$ cat src/rtl/vram_arbiter.sv
// VRAM s-port arbiter: one-entry CPU write buffer plus optional full-screen fill engine.
// Define VRAM_ARBITER_CLEAR_EN to build the fill engine; without it the clear ports are inert.
module vram_arbiter (
    input  logic        clk,
    input  logic        reset,
    input  logic        cpu_load,
    input  logic [12:0] cpu_addr,
    input  logic [15:0] cpu_din,
    output logic [15:0] cpu_dout,
    output logic        cpu_busy,
    input  logic        clear_start,
    input  logic [15:0] clear_value,
    output logic        clear_busy,
    output logic        clear_done,
    output logic        vram_load,
    output logic [12:0] vram_addr,
    output logic [15:0] vram_din,
    input  logic [15:0] vram_dout,
    input  logic        vram_busy
);

`ifdef VRAM_ARBITER_CLEAR_EN
    typedef enum logic [1:0] {IDLE, CPU_WR, CLEAR} state_t;
`else
    typedef enum logic [0:0] {IDLE, CPU_WR} state_t;
`endif

    state_t      state, state_nx;
    logic        cpu_pend;
    logic [12:0] buf_addr;
    logic [15:0] buf_data;
    logic [12:0] slot_addr, slot_addr_nx;
    logic [15:0] slot_data, slot_data_nx;
    logic        capture, accept, slot_free, cpu_cand, fill_cand;
    logic [12:0] cpu_cand_addr;
    logic [15:0] cpu_cand_data;

    // The state doubles as the occupancy tag of the registered output slot.
    assign vram_load = (state != IDLE);
    assign accept    = vram_load && !vram_busy;
    assign slot_free = !vram_load || !vram_busy;

    // A fresh capture bypasses the buffer so an idle slot issues it next cycle.
    assign capture       = cpu_load && !cpu_pend;
    assign cpu_cand      = capture || (cpu_pend && state != CPU_WR);
    assign cpu_cand_addr = capture ? cpu_addr : buf_addr;
    assign cpu_cand_data = capture ? cpu_din  : buf_data;

    assign cpu_busy  = cpu_pend;
    assign cpu_dout  = vram_dout;
    assign vram_addr = vram_load ? slot_addr : cpu_addr;
    assign vram_din  = slot_data;

    always_ff @(posedge clk or posedge reset) begin
        if (reset) begin
            cpu_pend <= 1'b0;
            buf_addr <= '0;
            buf_data <= '0;
        end else if (capture) begin
            cpu_pend <= 1'b1;
            buf_addr <= cpu_addr;
            buf_data <= cpu_din;
        end else if (accept && state == CPU_WR) begin
            cpu_pend <= 1'b0;
        end
    end

`ifdef VRAM_ARBITER_CLEAR_EN
    logic        fill_busy, fill_done, fill_accept, fill_last;
    logic [15:0] fill_value;
    logic [12:0] fill_cnt, fill_cnt_nx;

    // fill_cnt holds the issued address while in CLEAR, else the next address to issue.
    assign fill_accept = accept && state == CLEAR;
    assign fill_last   = fill_accept && fill_cnt == 13'h1FFF;
    assign fill_cnt_nx = fill_accept ? fill_cnt + 13'd1 : fill_cnt;
    assign fill_cand   = fill_busy && !fill_last;
    assign clear_busy  = fill_busy;
    assign clear_done  = fill_done;

    always_ff @(posedge clk or posedge reset) begin
        if (reset) begin
            fill_busy  <= 1'b0;
            fill_done  <= 1'b0;
            fill_value <= '0;
            fill_cnt   <= '0;
        end else begin
            fill_done <= fill_last;
            if (clear_start && !fill_busy) begin
                fill_busy  <= 1'b1;
                fill_value <= clear_value;
                fill_cnt   <= '0;
            end else begin
                fill_cnt <= fill_cnt_nx;
                if (fill_last)
                    fill_busy <= 1'b0;
            end
        end
    end
`else
    logic unused_clear;
    assign unused_clear = ^{clear_start, clear_value};
    assign fill_cand    = 1'b0;
    assign clear_busy   = 1'b0;
    assign clear_done   = 1'b0;
`endif

    always_ff @(posedge clk or posedge reset) begin
        if (reset) begin
            state     <= IDLE;
            slot_addr <= '0;
            slot_data <= '0;
        end else begin
            state     <= state_nx;
            slot_addr <= slot_addr_nx;
            slot_data <= slot_data_nx;
        end
    end

    // The slot reloads only when empty or being accepted, which keeps it stable under stall.
    always_comb begin
        state_nx     = state;
        slot_addr_nx = slot_addr;
        slot_data_nx = slot_data;
        if (slot_free) begin
            state_nx = IDLE;
            if (cpu_cand) begin
                state_nx     = CPU_WR;
                slot_addr_nx = cpu_cand_addr;
                slot_data_nx = cpu_cand_data;
            end
`ifdef VRAM_ARBITER_CLEAR_EN
            else if (fill_cand) begin
                state_nx     = CLEAR;
                slot_addr_nx = fill_cnt_nx;
                slot_data_nx = fill_value;
            end
`else
            else if (fill_cand) begin
                state_nx = IDLE;
            end
`endif
        end
    end

endmodule
$ cat config.mk
export PLATFORM = ihp-sg13g2
export DESIGN_NAME = vram_arbiter
export DESIGN_NICKNAME = d
export VERILOG_FILES = /design/src/rtl/vram_arbiter.sv
export SDC_FILE = /design/constraint.sdc
export NUM_CORES = 1
export LEC_CHECK = 0
export BUFFER_PORTS_ARGS = -buffer_cell sg13g2_buf_2
export CAP_MARGIN = 0
export CORE_ASPECT_RATIO = 0.7
export CORE_MARGIN = 24
export CORE_UTILIZATION = 49
export DETAILED_ROUTE_END_ITERATION = 10
export GPL_TIMING_DRIVEN = 0
export PLACE_DENSITY = 0.81
export SYNTH_ARGS = -nofsm -noshare
export SYNTH_HDL_FRONTEND = slang
export SYNTH_SLANG_ARGS = --single-unit
$ cat constraint.sdc
create_clock -name clk -period 2 [get_ports clk]
set_input_delay 0.3 -clock clk [delete_from_list [all_inputs] [get_ports clk]]
set_output_delay 0.3 -clock clk [all_outputs]
set_load 0.005 [all_outputs]
==> results.md, run 1 <==
* Status: finished with violations
* Failing checks: max-fanout violations
* Vias/cell at 5.34
* Max-fanout violation count at 1
* Slew @ Worst Pin at 296 ps
* Wire length per cell after detailed routing at 31.1 microns
* Initial core utilization at 50.8%
* Inserted tap cell count at 0
* Post-CTS resize count at 0
* Hold Path Depth at 2
* Clock network fraction of design power at 18.9%
* Yosys top cell area share at 62.5%
* Nets at 348
* Worst setup SP type: register
* CP Capture Type: primary output
* Total number of yosys warnings at 1
* Netlist Area Pre-Place at 4700 sq um
* CTS Buf Count at 17
* Worst r2r dst: vram_din[11]
* Clock skew at 3.45 ps
* Post-CTS Setup Repair Bufs at 0
* Slack of the critical path at 465 ps
* Tmin final at 1540 ps
* Max Cap Viol at 0
* Routed wire length at 8820 microns
* Max incr delay on CP at 230 ps
* IO Pins at 115
* DP HPWL at 7220 microns
* Metal3 Track Usage GR at 9.08%
* CP max FO at 8
* CP max-delay cell: buf_1
* Routability Congestion at 0.525
* GRT Max-Usage Layer: Metal2
* Final setup viols at 0
* Crit share post-route at 76.8%
* Metal2 GRT Util at 14.5%
* Min-delay src: cpu_din[5]
* Register bit total from synthesis at 60
* Synth area leaders: dfrbpq_1 63%, mux2_1 17%, mux2_2 12%
* Core ar. at 9260 sq um
* Global-route wire length before repair at 12900 microns
* RSZ-0062 raised after global routing: false
* Hold Fails Final Rpt at 0
* Most common cell type on the critical path: buf_2
* Chip Height at 130 microns
* Sequential area share after synthesis at 62.5%
* Cts-stage hold buffer count at 0
* # clock sinks at 60
* Post-synth top flop: dfrbpq_1
* H-Tree Depth at 4
* Most common cell in the synthesized netlist: dfrbpq_1
* DRC Markers at 0
* Comb power frac at 28.2%
* Slew Limit Fails at 0
* CP required at 1700 ps
* Buffers and inverters on the worst path at 4
* Crit path kind: register to primary output
* Diodes inserted at 0
* Mapped Avg Cell Area at 28.1 sq um
* Number of DRC markers in iteration 0 at 42
* Worst reg-to-reg setup slack at 530 ps
* Seq pwr share at 52.9%
* Slew HR at 88.2%
* P_int at 4.00 mW
* Metal4 global-route usage at 0%
* Final setup TNS at 0 ps
* Die Area at 21400 sq um
* R2r startpoint: cpu_busy
* Setup WS pre-CTS at 372 ps
* Fill cell count at 454
* Worst Hold End: buf_data[5]
* Vias at 1517
* Synth cell types at 17
* # rows at 21
* Static Leakage at 254 nW
* Worst Hold Class: primary input to register
* Clock transition at the registers of the reported paths at 30 ps
* Die width at 165 microns
* CP Cell Sequence: buf_8, buf_2, buf_1, mux2_1, buf_2
* Area leader, netlist: dfrbpq_1
* DR pass1 iterations at 4
* Sw frac at 19.0%
* Synth cell count leaders: 60 x dfrbpq_1, 43 x mux2_1, 29 x mux2_2
* Power per cell area at 830 nW/um^2
* Vias in the first global route at 1781
* Initial antenna violation count at 0
* Post-Route Utilization at 64.3%
* R2R depth at 7
* Total gr overflow at 0
* Net Sw Power at 939 uW
* Clock tree from TritonCTS: built
* Antenna Violating Nets Remaining at 0
* Root buffer cell: buf_4
* Worst-Skew Late Latency at 330 ps
* Number of buffers inserted by port buffering at 79
* Syn Inst Count at 167
* Worst VDD drop at 13.7 mV
* Largest net degree at the start of global routing at 17
* Area Overhead vs Synth at 26.7%
* Total track usage at 5.78%
* Fmax at 651 MHz
* Clock Path Buffers at 2
* WP data arrival at 1240 ps
* Share of cells above drive strength 1 at 47.5%
* CP delay by family, top: buffers and inverters
* Crit path from: vram_load
## final cells by class
cell class	count	area [sq um]	share of cell area, %
sequential	60	2940	49.4
clock inverter	4	21.8	0.366
inverter	1	5.44	0.0914
timing repair buffer	95	833	14.0
buffer	26	318	5.33
multi-input combinational	79	1430	24.0
tie	2	14.5	0.244
clock buffer	17	392	6.58
## kinds of logic (layout without fill, tap and decap cells)
| family | Yosys count | count (layout) | synth area share, % |
|---|---|---|---|
| compound gates | 2 | 2 | 0.386 |
| buf+inv | 27 | 143 | 6.87 |
| flops | 60 | 60 | 62.5 |
| mux | 72 | 72 | 28.9 |
| other cells | 1 | 2 | 0.154 |
| simple gates | 5 | 5 | 1.12 |
## metal layers
metal / part of all wire [%] / wire, microns / up-vias
Metal4: 1.2 / 110 / 0
Metal3: 43 / 3820 / 13
Metal5: 0 / 0 / -
Metal1: - / - / 844
Metal2: 55 / 4890 / 660
## sequential cells by signal, summed over array words and instances (netlist names)
| register | cells |
|---|---|
| vram_load | 1 |
| cpu_busy | 1 |
| buf_data | 16 |
| buf_addr | 13 |
| slot_addr | 13 |
| vram_din | 16 |
## worst max-delay path by stage
stage | to | slack (ps) | cells past startpoint
2_1_floorplan | buf_addr[0] | 440 | 1
3_3_place_gp | buf_addr[7] | 70 | 2
3_5_place_dp | vram_din[12] | 370 | 8
4_1_cts | vram_addr[5] | 440 | 5
5_1_grt | vram_addr[5] | 360 | 5
6_report | vram_addr[5] | 460 | 5
## placed cells by master (no fill, tap or decap), types with 2 or more instances in the layout
master / count
buf_2: 80
dfrbpq_1: 60
mux2_1: 43
buf_1: 34
mux2_2: 29
buf_8: 21
inv_1: 5
buf_4: 2
tielo: 2
## worst register-to-register path: stages, from the launching register on
cell and delay [ps]:
dfrbpq_1 220, nor2_1 100, nand2b_2 130, buf_8 80, buf_1 250, buf_16 150
buf_1 210, mux2_1 220
## power by group through the flow
stage               Sequential (mW)  Combinational (mW)  Clock (mW)
detailed placement             2.63                1.43           0
global placement               2.63                1.36           0
floorplan                      2.59               0.979           0
finish                         2.61                1.40       0.933
global route                   2.66                1.51        1.01
CTS                            2.62                1.43       0.952
## metrics by stage
stage	total power, mW	area (sq um)	std cells	hold WS (ps)
global placement	3.99	5420	247	309
floorplan	3.57	4710	168	299
CTS	5.00	5950	284	164
finish	4.94	5950	284	178
detailed placement	4.06	5540	263	311
global route	5.18	5950	284	152
(Power assumes the default switching activity.)
==> run 2, diff against run 1 <==
==> constraint.sdc (replaced) <==
create_clock -name clk -period 1.51 [get_ports clk]
set_input_delay 0.2265 -clock clk [delete_from_list [all_inputs] [get_ports clk]]
set_output_delay 0.2265 -clock clk [all_outputs]
set_load 0.005 [all_outputs]
==> run 2 against run 1 <==
  * Critical path depth stayed put
  * Count of clock-buffer cells in the layout stayed put
  * Cell area barely moved
  * Routed wire length is 0.37% higher
  * Via count is 0.20% lower
  * Worst setup slack got worse by 320 ps
  * Clock skew hardly changed
  * Non-clock buffer count did not move
  * The run still ends with max-fanout violations unresolved
  * Combinational power is 32% higher
  * Largest power group unchanged
==> results.md, run 2 (same netlist as run 1, synthesis figures left out) <==
* Status: finished with violations (unchanged)
* Failing checks: max-fanout violations (unchanged)
* Sw frac at 19.0% (about the same)
* Area Overhead vs Synth at 26.8% (was 26.7%)
* Static Leakage at 254 nW (about the same)
* Total gr overflow at 0 (unchanged)
* Number of DRC markers in iteration 0 at 37 (was 42)
* Initial core utilization at 50.8% (unchanged)
* Tmin final at 1370 ps
* Fill cell count at 453 (was 454)
* Clock Path Buffers at 2 (unchanged)
* Hold Path Depth at 2 (unchanged)
* Worst VDD drop at 18.3 mV (was 13.7 mV)
* CP Cell Sequence: buf_8, buf_2, buf_2, mux2_1, buf_2 (was buf_8, buf_2, buf_1, mux2_1, buf_2)
* Clock skew at 3.29 ps (was 3.45 ps)
* CP required at 1280 ps (was 1700 ps)
* Antenna Violating Nets Remaining at 0 (unchanged)
* CP Capture Type: primary output (unchanged)
* Worst setup SP type: register (unchanged)
* Slew HR at 90.0% (was 88.2%)
* Crit share post-route at 90.4%
* Max-fanout violation count at 1 (unchanged)
* CTS Buf Count at 17 (unchanged)
* Wire length per cell after detailed routing at 31.2 microns (was 31.1 microns)
* Crit path kind: register to primary output (unchanged)
* Fmax at 732 MHz
* Power per cell area at 1100 nW/um^2 (was 830 nW/um^2)
* Worst reg-to-reg setup slack at 180 ps (was 530 ps)
* Slew @ Worst Pin at 251 ps (was 296 ps)
* P_int at 5.30 mW (was 4.00 mW)
* Die Area at 21400 sq um (unchanged)
* Inserted tap cell count at 0 (unchanged)
* Clock network fraction of design power at 18.9% (about the same)
* CP max-delay cell: mux2_1 (was buf_1)
* Core ar. at 9260 sq um (unchanged)
* Vias at 1514 (was 1517)
* H-Tree Depth at 4 (unchanged)
* # clock sinks at 60 (unchanged)
* Total track usage at 5.78% (unchanged)
* Max Cap Viol at 0 (unchanged)
* Largest net degree at the start of global routing at 17 (unchanged)
* Vias/cell at 5.33 (was 5.34)
* RSZ-0062 raised after global routing: false (unchanged)
* CP max FO at 8 (unchanged)
* Routability Congestion at 0.525 (unchanged)
* R2R depth at 7 (unchanged)
* Multi-input logic area at 1430 sq um (unchanged)
* Global-route wire length before repair at 12900 microns (unchanged)
* Hold Fails Final Rpt at 0 (unchanged)
* Storage element area at 2940 sq um (unchanged)
* Post-Route Utilization at 64.3% (about the same)
* Most common cell after layout, fill and taps aside: buf_2 (unchanged)
* Nets at 348 (unchanged)
* Worst Hold End: buf_data[6] (was buf_data[5])
* Worst Hold Class: primary input to register (unchanged)
* DR pass1 iterations at 2 (was 4)
* Net Sw Power at 1.24 mW (was 939 uW)
* Initial antenna violation count at 0 (unchanged)
* Clock transition at the registers of the reported paths at 30 ps (about the same)
* CP delay by family, top: buffers and inverters (unchanged)
* Min-delay src: cpu_din[6] (was cpu_din[5])
* WP data arrival at 1140 ps (was 1240 ps)
* Final setup viols at 0 (unchanged)
* Seq pwr share at 52.8% (was 52.9%)
* Hold WS at 104 ps (was 178 ps)
* Vias in the first global route at 1781 (unchanged)
* Comb power frac at 28.3% (was 28.2%)
* Clock tree from TritonCTS: built (unchanged)
* # rows at 21 (unchanged)
* Routed wire length at 8860 microns (was 8820 microns)
* Slew Limit Fails at 0 (unchanged)
* Number of buffers inserted by port buffering at 79 (unchanged)
* Chip Height at 130 microns (unchanged)
* Diodes inserted at 0 (unchanged)
* DRC Markers at 0 (unchanged)
* IO Pins at 115 (unchanged)
* Crit path from: vram_load (unchanged)
* Share of cells above drive strength 1 at 48.2% (was 47.5%)
* Buffers and inverters on the worst path at 4 (unchanged)
* Most frequent cells in the layout: 82 x buf_2, 60 x dfrbpq_1, 43 x mux2_1 (was 80 x buf_2, 60 x dfrbpq_1, 43 x mux2_1)
* Most common cell type on the critical path: buf_2 (unchanged)
* Worst r2r dst: vram_din[11] (unchanged)
* DP HPWL at 7220 microns (unchanged)
* Root buffer cell: buf_4 (unchanged)
* Die width at 165 microns (unchanged)
* Max incr delay on CP at 200 ps (was 230 ps)
* Worst-Skew Late Latency at 330 ps (about the same)
* R2r startpoint: cpu_busy (unchanged)
run 2: worst max-delay path by stage:
| stage | slack [ps] | cells after the start | endpoint |
|---|---|---|---|
| global route | 50 | 5 | vram_addr[5] |
| CTS | 20 | 7 | vram_din[11] |
| floorplan | 20 | 1 | buf_addr[0] |
| detailed placement | -40 | 8 | vram_din[12] |
| global placement | -350 | 2 | buf_addr[7] |
| finish | 140 | 5 | vram_addr[5] |
run 2: timing repair:
item | in CTS | in global routing
hold buffers | 0 | 0
setup buffers | 0 | 0
gates resized for setup | 0 | 2
endpoints found under the setup margin | 0 | 15
run 2: layer usage:
metal	vias up	global-route usage, %	wire (microns)
Metal1	845	-	-
Metal2	665	14.5	5040
Metal3	4	9.08	3810
Metal4	0	0	5
Metal5	-	0	0
run 2: metrics by stage:
| stage | setup TNS (ps) | worst slack [ps] | instance area [sq um] | std cells | power (mW) |
|---|---|---|---|---|---|
| finish | 0 | 145 | 5960 | 284 | 6.55 |
| global route | 0 | 51.6 | 5960 | 284 | 6.86 |
| CTS | 0 | 17.9 | 5950 | 284 | 6.63 |
| detailed placement | -300 | -44.7 | 5540 | 263 | 5.38 |
| global placement | -20560 | -348 | 5420 | 247 | 5.28 |
| floorplan | 0 | 23.0 | 4710 | 168 | 4.73 |
run 2: layout make-up:
type	instances	area share [%]
plain buffers	26	5.33
clock buffers	17	6.58
clock inverters	4	0.366
inverters	1	0.0914
multi-input cells	79	24.0
flip-flops and latches	60	49.3
tie cells	2	0.244
repair buffers	95	14.0
run 2: power by group through the flow:
stage,clock network (mW),logic (mW),registers [mW]
5_1_grt,1.33,2.01,3.52
3_5_place_dp,0,1.90,3.48
4_1_cts,1.26,1.89,3.47
6_report,1.24,1.85,3.46
3_3_place_gp,0,1.80,3.48
2_1_floorplan,0,1.30,3.43
==> run 3, diff against run 2 <==
--- a/config.mk
+++ b/config.mk
@@ -11,8 +11,8 @@
 export CORE_MARGIN = 24
 export CORE_UTILIZATION = 49
 export DETAILED_ROUTE_END_ITERATION = 10
-export GPL_TIMING_DRIVEN = 0
 export PLACE_DENSITY = 0.81
+export RECOVER_POWER = 25
 export SYNTH_ARGS = -nofsm -noshare
 export SYNTH_HDL_FRONTEND = slang
 export SYNTH_SLANG_ARGS = --single-unit
==> run 3 against run 2 <==
  * Routed wire length down 14%
  * Worst setup slack better by 98 ps
  * Largest power group unchanged
  * First-iteration DRC count up 68%
  * The run still ends with max-fanout violations unresolved
  * Critical path type unchanged
==> results.md, run 3 (same netlist as run 1, synthesis figures left out) <==
* # clock sinks at 60 (unchanged)
* Clock Path Buffers at 2 (unchanged)
* Static Leakage at 275 nW (was 254 nW)
* Routability Congestion at 0.513 (was 0.525)
* Nets at 312 (was 348)
* Worst-Skew Late Latency at 330 ps (about the same)
* Power per cell area at 1150 nW/um^2 (was 1100 nW/um^2)
* Core ar. at 9260 sq um (unchanged)
* Clock transition at the registers of the reported paths at 30 ps (about the same)
* Failing checks: max-fanout violations (unchanged)
* Die width at 165 microns (unchanged)
* DR pass1 iterations at 4 (was 2)
* Worst Hold Class: primary input to register (unchanged)
* Clock network fraction of design power at 19.5% (was 18.9%)
* Max Cap Viol at 0 (unchanged)
* Number of buffers inserted by port buffering at 63 (was 79)
* Status: finished with violations (unchanged)
* Net Sw Power at 1.20 mW (was 1.24 mW)
* Total gr overflow at 0 (unchanged)
* Number of DRC markers in iteration 0 at 62 (was 37)
* Vias/cell at 5.60 (was 5.33)
* Root buffer cell: buf_4 (unchanged)
* Most frequent cells in the layout: 65 x buf_2, 60 x dfrbpq_1, 43 x mux2_1 (was 82 x buf_2, 60 x dfrbpq_1, 43 x mux2_1)
* Clock tree from TritonCTS: built (unchanged)
* Final Power at 6.35 mW (was 6.55 mW)
* Clock skew at 4.73 ps (was 3.29 ps)
* Slew Limit Fails at 0 (unchanged)
* Final setup TNS at 0 ps (unchanged)
* Crit path kind: register to primary output (unchanged)
* IO Pins at 115 (unchanged)
* Initial antenna violation count at 0 (unchanged)
* Fill cell count at 455 (was 453)
* Die Area at 21400 sq um (unchanged)
* WP data arrival at 1040 ps (was 1140 ps)
* Comb power frac at 25.9% (was 28.3%)
* CP Capture Type: primary output (unchanged)
* DP HPWL at 5980 microns (was 7220 microns)
* Crit share post-route at 83.9% (was 90.4%)
* Hold WS at 103 ps (was 104 ps)
* Fmax at 789 MHz (was 732 MHz)
* Initial core utilization at 50.8% (unchanged)
* Largest net degree at the start of global routing at 17 (unchanged)
* Max-fanout violation count at 1 (unchanged)
* Vias at 1389 (was 1514)
* Final setup viols at 0 (unchanged)
* Tmin final at 1270 ps (was 1370 ps)
* Post-CTS resize count at 0 (unchanged)
* Cts-stage hold buffer count at 0 (unchanged)
* Seq pwr share at 54.6% (was 52.8%)
* Sw frac at 18.9% (was 19.0%)
* Global-route wire length before repair at 11700 microns (was 12900 microns)
* Worst setup SP type: register (unchanged)
* # rows at 21 (unchanged)
* CP Cell Sequence: buf_1, mux2_1, buf_2 (was buf_8, buf_2, buf_2, mux2_1, buf_2)
* CP max-delay cell: buf_1 (was mux2_1)
* H-Tree Depth at 4 (unchanged)
* Hold Fails Final Rpt at 0 (unchanged)
* Max incr delay on CP at 220 ps (was 200 ps)
* CP required at 1280 ps (about the same)
* CTS Buf Count at 17 (unchanged)
* Routed wire length at 7600 microns (was 8860 microns)
* Antenna Violating Nets Remaining at 0 (unchanged)
* RSZ-0062 raised after global routing: false (unchanged)
* Inserted tap cell count at 0 (unchanged)
* Total track usage at 5.11% (was 5.78%)
* Chip Height at 130 microns (unchanged)
* Share of cells above drive strength 1 at 45.6% (was 48.2%)
* P_int at 5.15 mW (was 5.30 mW)
* Area Overhead vs Synth at 17.8% (was 26.8%)
* CP max FO at 8 (unchanged)
* Slew @ Worst Pin at 232 ps (was 251 ps)
* DRC Markers at 0 (unchanged)
* Post-CTS Setup Repair Bufs at 0 (unchanged)
* Slew HR at 90.8% (was 90.0%)
* Worst VDD drop at 7.81 mV (was 18.3 mV)
* Wire length per cell after detailed routing at 30.6 microns (was 31.2 microns)
* Diodes inserted at 0 (unchanged)
* Most common cell after layout, fill and taps aside: buf_2 (unchanged)
* Vias in the first global route at 1674 (was 1781)
run 3: cell types whose count changed in the layout (fill, tap and decap cells not counted):
| cell | delta |
|---|---|
| buf_2 | -17 |
| buf_1 | -12 |
| buf_8 | -5 |
| buf_16 | -1 |
| buf_4 | -1 |
run 3: layout make-up:
cell class	count	area, sq um	area share (%)
tie	2	14.5	0.262
inverter	1	5.44	0.0983
timing repair buffer	85	735	13.3
clock buffer	17	392	7.08
clock inverter	4	21.8	0.393
multi-input combinational	79	1430	25.8
sequential	60	2940	53.1
run 3: stage by stage:
step                util [%]  area (sq um)  setup slack, ps  cells
finish                  59.8          5540              243    248
CTS                     59.8          5540              204    248
floorplan                  -          4710             23.0    168
global route            59.8          5540              145    248
global placement        55.4          5130              318    227
detailed placement      55.4          5130              304    227
run 3: metal layers:
| layer | vias up | wire (microns) | global-route usage [%] |
|---|---|---|---|
| Metal5 | - | 0 | 0 |
| Metal4 | 0 | 50 | 0 |
| Metal2 | 607 | 4170 | 12.5 |
| Metal3 | 8 | 3380 | 8.30 |
| Metal1 | 774 | - | - |
run 3: worst max-delay path, delay by kind of cell, from the launching register on:
family / cells / cell delay (ps)
flops: 1 / 190
mux: 1 / 220
buf+inv: 2 / 300
run 3: final timing paths:
check / start / endpoint / slack (ps) / cells after the start
setup / recovery: vram_load / vram_addr[8] / 240 / 3
hold / removal: cpu_din[2] / buf_data[2] / 100 / 2
setup reg to reg: cpu_busy / vram_din[1] / 420 / 4
hold reg to reg: slot_addr[0] / slot_addr[0] / 320 / 1
max in group asynchronous: reset / buf_addr[7] / 850 / 4
min in group asynchronous: reset / buf_data[13] / 300 / 3
run 3: power by group through the flow:
stage	registers [mW]	logic [mW]	clock network, mW
2_1_floorplan	3.43	1.30	0
3_3_place_gp	3.48	1.64	0
3_5_place_dp	3.49	1.68	0
4_1_cts	3.48	1.69	1.26
5_1_grt	3.53	1.80	1.33
6_report	3.47	1.64	1.24
